File: src/rtl/deemph_stereo_sched.sv
// Stereo first-order de-emphasis (y += b*(x-y)) sharing one registered multiplier across L and R.
// Accept-to-out_valid 4 clocks, one pair per 4 clocks; producer held off by in_ready, no output backpressure.
module deemph_stereo_sched #(
  parameter int width      = 16,
  parameter int coef_width = 16,
  parameter int coef_50    = 30458,
  parameter int coef_75    = 22332
) (
  input  logic             clk,
  input  logic             reset_n,
  input  logic             in_valid,
  output logic             in_ready,
  input  logic [width-1:0] in_l,
  input  logic [width-1:0] in_r,
  input  logic             tau_sel,
  input  logic             bypass,
  output logic             out_valid,
  output logic [width-1:0] out_l,
  output logic [width-1:0] out_r
);

  localparam int pw = width + coef_width + 2;
  localparam logic [coef_width-1:0] c50 = coef_width'(coef_50);
  localparam logic [coef_width-1:0] c75 = coef_width'(coef_75);

  typedef enum logic [1:0] {IDLE, MUL_L, MUL_R, ACC_R} state_t;

  state_t                  state;
  logic signed [width-1:0] x_l, x_r, y_l, y_r;
  logic [coef_width-1:0]   coef;
  logic                    byp;
  logic signed [pw-1:0]    p;

  logic signed [width-1:0] mul_x, mul_y, acc_y, y_new;
  logic signed [width:0]   diff;
  logic signed [pw-1:0]    diff_ext, coef_ext, prod, acc_ext, sum;
  logic                    unused_sum_bits;

  assign in_ready = reset_n && (state == IDLE);
  assign out_l    = y_l;
  assign out_r    = y_r;

  // The multiplier serves left in MUL_L and right in MUL_R; the adder serves left in MUL_R, right in ACC_R.
  always_comb begin
    mul_x = x_r;
    mul_y = y_r;
    acc_y = y_r;
    if (state == MUL_L) begin
      mul_x = x_l;
      mul_y = y_l;
    end
    if (state == MUL_R) begin
      acc_y = y_l;
    end
  end

  assign diff     = {mul_x[width-1], mul_x} - {mul_y[width-1], mul_y};
  assign diff_ext = {{(pw-width-1){diff[width]}}, diff};
  assign coef_ext = {{(pw-coef_width){1'b0}}, coef};
  assign prod     = diff_ext * coef_ext;

  assign acc_ext  = p >>> coef_width;
  assign sum      = {{(pw-width){acc_y[width-1]}}, acc_y} + acc_ext;
  assign y_new    = sum[width-1:0];
  // y stays between old y and x, so the bits above width carry no information
  assign unused_sum_bits = ^sum[pw-1:width];

  always_ff @(posedge clk or negedge reset_n) begin
    if (!reset_n) begin
      state     <= IDLE;
      x_l       <= '0;
      x_r       <= '0;
      y_l       <= '0;
      y_r       <= '0;
      coef      <= '0;
      byp       <= 1'b0;
      p         <= '0;
      out_valid <= 1'b0;
    end else begin
      out_valid <= 1'b0;
      case (state)
        IDLE: begin
          if (in_valid) begin
            x_l   <= in_l;
            x_r   <= in_r;
            byp   <= bypass;
            coef  <= tau_sel ? c75 : c50;
            state <= MUL_L;
          end
        end
        MUL_L: begin
          p     <= prod;
          state <= MUL_R;
        end
        MUL_R: begin
          p     <= prod;
          y_l   <= byp ? x_l : y_new;
          state <= ACC_R;
        end
        ACC_R: begin
          y_r       <= byp ? x_r : y_new;
          out_valid <= 1'b1;
          state     <= IDLE;
        end
        default: state <= IDLE;
      endcase
    end
  end

endmodule

File: config.mk
export PLATFORM = asap7
export DESIGN_NAME = deemph_stereo_sched
export DESIGN_NICKNAME = d
export VERILOG_FILES = /design/src/rtl/deemph_stereo_sched.sv
export SDC_FILE = /design/constraint.sdc
export NUM_CORES = 1
export LEC_CHECK = 0
export ABC_AREA = 0
export BUFFER_PORTS_ARGS = -buffer_cell BUFx2_ASAP7_75t_R
export CAP_MARGIN = 10
export CORE_MARGIN = 2
export CORE_UTILIZATION = 57
export CORNER = TC
export CTS_CLUSTER_DIAMETER = 25
export DETAILED_ROUTE_END_ITERATION = 10
export PLACE_DENSITY = 0.81
export SYNTH_ARGS = -nofsm -noshare
export SYNTH_HDL_FRONTEND = slang
export SYNTH_SLANG_ARGS = --single-unit
export TNS_END_PERCENT = 5
File: constraint.sdc
# times in ps, capacitances in fF
create_clock -name clk -period 1280 [get_ports clk]
set_input_delay 256 -clock clk [delete_from_list [all_inputs] [get_ports clk]]
set_output_delay 256 -clock clk [all_outputs]
set_load 10 [all_outputs]
* Word level (Yosys, flattened, before mapping)
Index checks and enable logic that the tools add are counted.
** Word-level totals
- Output and inout port bits :: 34
- Flip-flop bits (word level) :: 116
- Logic and storage cells :: 29
** Operators by class
- Muxes and demuxes :: 9
- $mul :: 1
- $add $sub $neg :: 2
- Equal/unequal tests :: 4
- Reductions and logical operators :: 4
** Operators by type and width (number)
- $mux W16 :: 5
- $mul A17 B17 Y32 :: 1
- $sub A16 B16 Y17 :: 1
- $add A16 B16 Y16 :: 1
- $mux W14 :: 1
- $pmux W2 S4 :: 1
- $eq A2 B2 Y1 const B :: 2
- $eq A2 B1 Y1 const B :: 1
- $logic_not A2 Y1 :: 1
- $mux W2 :: 1
- $ne A2 B2 Y1 const B :: 1
- $reduce_and A2 Y1 :: 1
- $reduce_or A2 Y1 :: 1
- $logic_and A1 B1 Y1 :: 1
- $mux W1 :: 1

* Depth between registers and ports, before layout
Gate-level depths: netlist of run 1.
- Word-level depth :: 4
- Mapped depth :: 41
- Mapped depth without buffers :: 36

* Worst setup path before layout of run 1
OpenSTA, ideal clock, no wires.
- Path type :: reg2reg
- Start point :: register state[1]
- End point :: register p[24]
- Path slack :: -69.9 ps
- Buffers on the path :: 6
- Data arrival time :: 1330.7 ps
- Cell stages (with the launch flop) :: 39
- Required time :: 1260.8 ps
- Path through :: DFFASRHQNx1 > BUFx2 > NAND2x1 > BUFx2 > BUFx2 > BUFx2 > BUFx2 > AO21x1 > FAx1 > OA211x2 > OR2x2 > OA211x2 > OA211x2 > OA211x2 > OA211x2 > OA211x2 > AO21x1 > AND3x1 > (+3 left out) > INVx1 > FAx1 > FAx1 > FAx1 > INVx1 > FAx1 > INVx1 > FAx1 > INVx1 > FAx1 > XOR2x2 > NAND2x1 > INVx1 > NAND2x1 > OR3x1 > OA211x2 > XNOR2x2 > AO21x1
** On the way
- Word-level cells in the longest chain between the ends :: 4
- Elaborated cells on any way between the ends :: 7
- Classes of those cells :: add/sub: 1; mul: 1; eq/ne: 2; mux: 2; reduce/logical: 1
** Ends and longest elaborated chain
- from (decl) :: RTL line 28 : state_t state;
- from (signal assigned) :: RTL line 70 : state <= IDLE;
- from (signal assigned) :: RTL line 88 : state <= MUL_L;
- from (signal assigned) :: RTL line 93 : state <= MUL_R;
- $eq A2 B1 Y1 :: RTL line 48, 81
- $mux W16 :: RTL line 48 : if (state == MUL_L) begin
- $sub A16 B16 Y17 :: RTL line 57 : assign diff = {mul_x[width-1], mul_x} - {mul_y[width-1], mul_y};
- $mul A17 B17 Y32 :: RTL line 60 : assign prod = diff_ext * coef_ext;
- to (signal assigned) :: RTL line 92 : p <= prod;
- to (signal assigned) :: RTL line 96 : p <= prod;
- to (decl) :: RTL line 32 : logic signed [pw-1:0] p;
Parallel ways exist; a longest one is shown, timed or not.
A chain may end at the register's enable or synchronous reset.

* Worst setup path after layout of run 1
- Start point :: register state[0]
- End point :: register p[29]
The elaborated chain is that of the path after synthesis.

==> flow_summary.ini, run 1 <==
[placed_design]
gp_congestion = 0.6412
dp.cells = 1878
numPortBuffers = 70
place_hpwl_mm = 3.561

[yosys]
syn-instance-count = 1622
synth_ff_type = DFFASRHQNx1
synth-simple-area-share_pct = 20.70
netlist_area_um2 = 192.2
ys_ff_latch = 87
avgSynthCellArea_um2 = 0.1185
yosys.area_share.adder_pct = 20.43
ys_warn_count = 1
synth_cell_types = 40
synth_compound_area_share_pct = 16.54
synth_comb_area_leader = simple AND/OR/NAND/NOR gates
async_reset_ff_share_pct = 100.0
yosysSeqAreaShare_pct = 17.16
synth-xor-area-share_pct = 14.46

[sta]
hold_viol = 0
fmaxAchievable_mhz = 799.3
clock_skew_ps = 5.751
setup_viol_count_final = 0
max_slew_margin_pct = 19.12
hold_slack_ps = 63.45
worst_pin_slew_ps = 258.8
fin_crit_ps = 1251
period_share_pct = 97.74
slew_viol_final = 0

[clock_network]
cts_max_path_buffers = 2
cts_buffers = 9
worstSkewPairLatency_ps = 68
cts.sinks = 87
cts_tree = done
ctsRootBufferMaster = BUFx4
clk_pin_slew_ps = 28
cts_max_level = 3

[critical_path]
slowest_stage = DFFASRHQNx1
crit_arrival_ps = 1302
crit_path_end_kind = register
cpMostUsedCell = FAx1
required_ps = 1331
critical_path_class = reg -> reg
startpoint_type = register
cpPeakStageDelay_ps = 77
critPathBufInv = 11
critical_path.top_delay_family = adder cells
crit_path_max_fanout = 12

[floorplanning]
die_area_um2 = 500.1
initial_utilization_pct = 58.05
die_x_um = 22.36
rows = 67
fp.coreArea_um2 = 331.2
die_h_um = 22.36
io_pins = 71

[outcome]
outcome = finished, final reports clean

[grt]
use_m3_pct = 21.93
grt_pass1_vias = 13072
grtUsagem4_pct = 3.159
top_usage_layer = M2
grt_pass1_wl_mm = 6.736
grt_use_m2_pct = 22.73
grt.overflow.total = 0
grt_start_max_net_pins = 62
grt_usage_pct = 10.19

[min_path]
hold_path_class = reg -> reg

[detailed_routing]
drt_iter0_drc = 377
avgRoutedWirePerCell_um = 2.231
via_per_inst = 7.274
vias = 14060
drc = 0
ant_nets = 0
drt_pass1_iterations = 4
wl_mm = 4.313

[job]
max-cap-violations = 0

[final_layout]
drive_above_1_share_pct = 36.69
nets = 1997
syn2layout_area_growth_pct = 8.670
stdcell_count = 1933
n_antenna_cell = 0
==> cell usage after synthesis (3+ instances only) <==
cell type	instances	area, um2
DFFASRHQNx1	87	32.98
MAJx2	41	5.380
NOR2x1	89	7.786
BUFx2	62	4.520
INVx1	336	14.70
NAND2x1	77	6.736
OR2x2	40	3.499
AND3x1	52	4.549
INVx2	8	0.4666
OR3x1	53	4.636
AO221x1	5	0.7290
XOR2x2	52	8.340
AOI221x1	4	0.8165
AO31x2	3	0.6998
OAI21x1	12	1.400
AND2x2	115	10.06
BUFx3	4	0.3499
XNOR2x1	4	0.6998
XNOR2x2	117	18.76
AO22x1	3	0.3937
AND4x1	10	1.021
AOI211x1	4	0.6998
OA21x2	54	5.511
AOI21x1	28	3.266
AO211x2	3	0.6998
AO21x1	116	10.15
FAx1	166	33.88
OA211x2	54	6.299
OR4x1	7	0.7144
==> repair_timing <==
action / 4_1_cts / 5_1_grt
pin swaps: 6 / 31
hold buffers: 0 / 0
gates resized for setup: 0 / 8
setup buffers: 7 / 32
setup endpoints to repair: 9 / 12
==> routing by layer <==
metal	share of wire [%]	routed length (um)	vias to the layer above
M7	0	0	-
M1	-	-	4956
M5	1.6	70	2
M6	0.023	1	0
M3	53	2269	1069
M4	14	622	86
M2	31	1348	7947
==> metrics by stage <==
stage	setup slack (ps)	cell area, um2	TNS [ps]	utilization, %
2_1_floorplan	1.205	196.9	0	-
3_3_place_gp	3.390	203.2	0	61.37
3_5_place_dp	-20.00	203.2	-81.68	61.37
4_1_cts	-2.430	205.8	-2.430	62.16
5_1_grt	-9.104	208.9	-22.29	63.08
6_report	28.87	208.9	0	63.08
==> area by class of cell <==
type	count	area (um2)
flip-flops and latches	87	32.98
inverters	344	15.22
fillers	1668	122.3
clock inverters	5	0.6561
multi-input cells	1120	138.8
clock buffers	11	1.327
tie cells	87	3.805
well taps	134	3.907
repair buffers	145	12.17
==> logic make-up (layout without fill, tap and decap cells) <==
kind of cell | count (synthesis) | after routing
other cells | 1 | 87
simple gates | 448 | 448
fa+ha+maj | 207 | 207
flops | 87 | 87
compound gates | 292 | 292
buf+inv | 414 | 505
xor+xnor | 173 | 173
==> path summary, 6_finish.rpt <==
path / endpoint / slack [ps] / start / depth (start not counted)
max in group asynchronous: out_r[11]$_DFFE_PN0P_ / 920 / reset_n / 2
worst min register to register: out_l[14]$_DFFE_PN0P_ / 63 / out_l[14]$_DFFE_PN0P_ / 1
worst max register to register: p[29]$_DFFE_PN0P_ / 29 / state[0]$_DFFE_PN0P_ / 39
worst min-delay path: out_l[14]$_DFFE_PN0P_ / 63 / out_l[14]$_DFFE_PN0P_ / 1
worst max-delay path: p[29]$_DFFE_PN0P_ / 29 / state[0]$_DFFE_PN0P_ / 39
min in group asynchronous: out_valid$_DFF_PN0_ / 198 / reset_n / 1
==> state kept, by name, summed over array words and instances, names as in the netlist <==
register,cells
byp,1
coef,3
out_l,16
out_r,16
out_valid,1
p,16
state,2
x_l,16
x_r,16
==> placed cells by master, fill, tap and decap left out, types with 52 or more instances in the layout <==
master / instances
TIEHIx1: 87
INVx1: 332
OR3x1: 53
NAND2x1: 75
BUFx2: 69
AND2x2: 114
AND3x1: 52
FAx1: 166
NOR2x1: 89
XOR2x2: 52
BUFx3: 67
AO21x1: 116
XNOR2x2: 117
OA211x2: 54
DFFASRHQNx1: 87
OA21x2: 54
Power of run 1 is left out: the tool's default activity adds up to more than one toggle a clock period on the data nets, which glitch-free logic cannot reach.
==> inputs of run 2 (changes only) <==
--- a/config.mk
+++ b/config.mk
@@ -8,8 +8,10 @@
 export ABC_AREA = 0
 export BUFFER_PORTS_ARGS = -buffer_cell BUFx2_ASAP7_75t_R
 export CAP_MARGIN = 10
+export CELL_PAD_IN_SITES_DETAIL_PLACEMENT = 1
+export CELL_PAD_IN_SITES_GLOBAL_PLACEMENT = 1
 export CORE_MARGIN = 2
-export CORE_UTILIZATION = 57
+export CORE_UTILIZATION = 45
 export CORNER = TC
 export CTS_CLUSTER_DIAMETER = 25
 export DETAILED_ROUTE_END_ITERATION = 10
==> flow_summary.ini, run 2 (same netlist as run 1, synthesis figures left out) <==
[critical_path]
critPathLaunch = state[0]$_DFFE_PN0P_
startpoint_type = register
crit_path_end_kind = register
rr_worst_depth = 39
required_ps = 1332
cpPeakStageDelay_ps = 82
rrSetupSlack_ps = 30
crit_arrival_ps = 1302
crit_path_max_fanout = 6
rr_endpoint = p[24]$_DFFE_PN0P_
cpMostUsedCell = FAx1
crit_path_end = p[24]$_DFFE_PN0P_
slowest_stage = FAx1
reg2reg_from = state[0]$_DFFE_PN0P_
critical_path_class = reg -> reg

[sta]
setup_viol_count_final = 0
fin_crit_ps = 1250
slew_viol_final = 0
max_slew_margin_pct = 23.18
clock_skew_ps = 5.013
rsz0062_at_grt = true
fin_tns_setup_ps = 0
hold_viol = 0
period_share_pct = 97.63
worst_pin_slew_ps = 245.8
fmaxAchievable_mhz = 800.2
fin_ws_ps = 30.36

[clock_network]
cts_tree = done
cts_max_path_buffers = 2
worstSkewPairLatency_ps = 69
ctsRootBufferMaster = BUFx4
cts_max_level = 3
clk_pin_slew_ps = 28
cts.sinks = 87
cts_buffers = 9

[detailed_routing]
drt_iter0_drc = 357
avgRoutedWirePerCell_um = 2.461
drt_pass1_iterations = 5
wl_mm = 4.880
dr_wl_m4_um = 538
wl_m3_mm = 2.598
via_per_inst = 7.184
m2_length_mm = 1.656
vias = 14245
drc = 0
ant_nets = 0

[final_layout]
num-fill-cells = 3026
seq_area_um2 = 32.98
syn2layout_area_growth_pct = 10.52
multi_input_area_um2 = 139.1
drive_above_1_share_pct = 37.97
layout_common_cells = INVx1, FAx1, XNOR2x2
fin_util_pct = 50.99
final_common_cell = INVx1
nets = 2031
n_antenna_cell = 0
stdcell_count = 1983

[floorplanning]
initial_utilization_pct = 46.14
die_x_um = 24.67
die_area_um2 = 608.5
fp.coreArea_um2 = 416.6
io_pins = 71
rows = 75
die_h_um = 24.67

[placed_design]
pre_cts_slack_ps = -15.29
gp_congestion = 0.6189
place_hpwl_mm = 4.039
numPortBuffers = 70
dp.cells = 1930

[job]
max-cap-violations = 0

[min_path]
hold_path_class = reg -> reg

[grt]
grt_usage_pct = 9.495
grt_pass1_vias = 13998
grt_pass1_wl_mm = 7.468
grt.overflow.total = 0
grt_start_max_net_pins = 63

[outcome]
outcome = finished, final reports clean
==> run 2: cell count changes in the layout (fill, tap and decap cells not counted), sizes merged <==
cell	change
CKINVDC	-1
BUF	+35
INV	-1
NAND2	+1
==> run 2: metrics by stage <==
stage / hold slack, ps / cell area (um2)
after floorplan: 59.45 / 196.9
after global placement: 62.60 / 206.9
after detailed placement: 63.25 / 206.9
after CTS: 62.29 / 209.2
after global routing: 65.16 / 212.4
final: 62.07 / 212.4
==> run 2: worst min path at each step <==
| stage | from | end | depth (start not counted) |
|---|---|---|---|
| after floorplan | out_l[14]$_DFFE_PN0P_ | out_l[14]$_DFFE_PN0P_ | 1 |
| after global placement | out_l[14]$_DFFE_PN0P_ | out_l[14]$_DFFE_PN0P_ | 1 |
| after detailed placement | out_r[14]$_DFFE_PN0P_ | out_r[14]$_DFFE_PN0P_ | 1 |
| after CTS | out_r[14]$_DFFE_PN0P_ | out_r[14]$_DFFE_PN0P_ | 1 |
| after global routing | out_l[14]$_DFFE_PN0P_ | out_l[14]$_DFFE_PN0P_ | 1 |
| final | out_r[14]$_DFFE_PN0P_ | out_r[14]$_DFFE_PN0P_ | 1 |
==> run 2: final cells by class <==
cell class                 count  area share (%)
clock buffer                  13          0.7412
clock inverter                 3          0.1304
inverter                     344           7.172
multi-input combinational   1121           65.48
sequential                    87           15.52
tap                          150           2.059
tie                           87           1.791
timing repair buffer         178           7.103
==> run 2: critical path: cells and delay by family (launching register included) <==
family / cells / cell delay [ps]
adder cells (fa/ha/maj): 7 / 379
XOR/XNOR: 3 / 102
buffers and inverters: 11 / 228
AO/OA/AOI/OAI: 11 / 292
flip-flops: 1 / 70
AND/OR/NAND/NOR: 7 / 154
==> run 2: per-layer routing <==
layer | global-route usage (%) | vias to the layer above | share of wire [%]
M1 | - | 5024 | -
M2 | 20.57 | 8340 | 34
M3 | 20.99 | 817 | 53
M4 | 2.538 | 64 | 11
M5 | 1.661 | 0 | 1.8
M6 | 0 | 0 | 0
M7 | 0 | - | 0
==> run 2: repair_timing <==
item | CTS | global route
hold buffers | 0 | 0
endpoints found under the hold margin | 0 | 0
gates resized for setup | 1 | 12
pin swaps | 10 | 48
cloned | 0 | 1
setup buffers | 5 | 32
setup endpoints to repair | 7 | 13
Power of run 2 is left out for the same reason.
==> inputs of run 3 (changes only) <==
--- a/config.mk
+++ b/config.mk
@@ -11,11 +11,11 @@
 export CELL_PAD_IN_SITES_DETAIL_PLACEMENT = 1
 export CELL_PAD_IN_SITES_GLOBAL_PLACEMENT = 1
 export CORE_MARGIN = 2
-export CORE_UTILIZATION = 45
+export CORE_UTILIZATION = 50
 export CORNER = TC
 export CTS_CLUSTER_DIAMETER = 25
 export DETAILED_ROUTE_END_ITERATION = 10
-export PLACE_DENSITY = 0.81
+export PLACE_DENSITY = 0.85
 export SYNTH_ARGS = -nofsm -noshare
 export SYNTH_HDL_FRONTEND = slang
 export SYNTH_SLANG_ARGS = --single-unit
==> constraint.sdc (replaced) <==
# times in ps, capacitances in fF
create_clock -name clk -period 1250 [get_ports clk]
set_input_delay 250 -clock clk [delete_from_list [all_inputs] [get_ports clk]]
set_output_delay 250 -clock clk [all_outputs]
set_load 10 [all_outputs]
==> flow_summary.ini, run 3 (same netlist as run 1, synthesis figures left out) <==
[outcome]
outcome = finished with violations
failed_checks = negative setup slack

[detailed_routing]
m2_length_mm = 1.618
avgRoutedWirePerCell_um = 2.510
drt_pass1_iterations = 4
via_per_inst = 7.404
vias = 14415
dr_wl_m4_um = 538
wl_m3_mm = 2.650
drt_iter0_drc = 301
drc = 0
wl_mm = 4.887
ant_nets = 0

[clock_network]
cts_buffers = 9
cts.hold.buffers_added = 0
cts_max_path_buffers = 2
cts_tree = done
ctsRootBufferMaster = BUFx4
cts_max_level = 3
clk_pin_slew_ps = 25
cts.sinks = 87
worstSkewPairLatency_ps = 68

[placed_design]
place_hpwl_mm = 3.997
dp.cells = 1905
placed_cell_area_um2 = 205.2
numPortBuffers = 70
gp_congestion = 0.6063

[critical_path]
crit_arrival_ps = 1308
critical_path_class = reg -> reg
crit_path_max_fanout = 13
critPathBufInv = 9
slowest_stage = DFFASRHQNx1
required_ps = 1301
crit_path_end_kind = register
critical_path.top_delay_family = compound AO/OA/AOI/OAI gates
cpPeakStageDelay_ps = 68
startpoint_type = register

[final_layout]
layout_common_cells = INVx1, FAx1, XNOR2x2
nets = 2003
syn2layout_area_growth_pct = 9.026
multi_input_area_um2 = 139.1
stdcell_count = 1947
n_antenna_cell = 0
final_common_cell = INVx1
drive_above_1_share_pct = 37.05
fin_area_um2 = 209.6
seq_area_um2 = 32.98
num-fill-cells = 2836

[grt]
grt.overflow.total = 0
grt_start_max_net_pins = 71
grt_pass1_vias = 13947
grt_usage_pct = 10.37
grt_pass1_wl_mm = 7.478

[sta]
period_share_pct = 100.6
setup_viol_count_final = 2
worst_pin_slew_ps = 226.7
fin_crit_ps = 1257
hold_viol = 0
clock_skew_ps = 4.564
fin_ws_ps = -7.272
rsz0062_at_grt = true
fmaxAchievable_mhz = 795.4
hold_slack_ps = 61.19
max_slew_margin_pct = 29.17
fin_tns_setup_ps = -11.17
slew_viol_final = 0

[floorplanning]
fp.coreArea_um2 = 380.0
die_area_um2 = 557.3
io_pins = 71
initial_utilization_pct = 50.58
rows = 72
die_x_um = 23.61
die_h_um = 23.61

[min_path]
hold_path_class = reg -> reg

[job]
max-cap-violations = 0
[run 3: cell count changes in the layout (fill, tap and decap cells not counted), sizes merged]
cell   previous run  this run
BUF             191       162
NAND2            79        78
[run 3: routing by layer]
layer  vias up  global-route usage, %  part of all wire (%)
M7           -                      0                 0.041
M6           2                      0                     0
M5           2                  1.451                   1.6
M4          66                  2.562                    11
M3         926                  23.35                    54
M2        8456                  22.46                    33
M1        4963                      -                     -
[run 3: timing repair]
action / CTS / global route
setup buffers: 17 / 12
setup endpoints to repair: 10 / 13
gates cloned: 0 / 0
pin swaps: 22 / 36
gates resized for setup: 2 / 10
[run 3: worst paths after layout]
path                                    endpoint  slack, ps                   from  depth (start not counted)
setup / recovery               p[29]$_DFFE_PN0P_         -7   state[0]$_DFFE_PN0P_                         37
hold / removal             out_r[14]$_DFFE_PN0P_         61  out_r[14]$_DFFE_PN0P_                          1
setup reg to reg               p[29]$_DFFE_PN0P_         -7   state[0]$_DFFE_PN0P_                         37
hold reg to reg            out_r[14]$_DFFE_PN0P_         61  out_r[14]$_DFFE_PN0P_                          1
max in group asynchronous   state[0]$_DFFE_PN0P_        961                reset_n                          2
min in group asynchronous    out_valid$_DFF_PN0_        180                reset_n                          1
[run 3: layout make-up]
type                    instances  area share [%]
repair buffers                151           6.143
clock inverters                 3          0.1183
inverters                     344           7.270
multi-input cells            1120           66.36
clock buffers                  11          0.5566
tie cells                      87           1.816
flip-flops and latches         87           15.74
well taps                     144           2.004
[run 3: metrics by stage]
| step | util [%] | worst slack, ps |
|---|---|---|
| floorplan | - | -20.25 |
| global placement | 53.99 | -18.87 |
| detailed placement | 53.99 | -42.34 |
| CTS | 54.78 | 1.231 |
| global route | 55.15 | -43.96 |
| finish | 55.15 | -7.272 |
Power of run 3 is left out for the same reason.
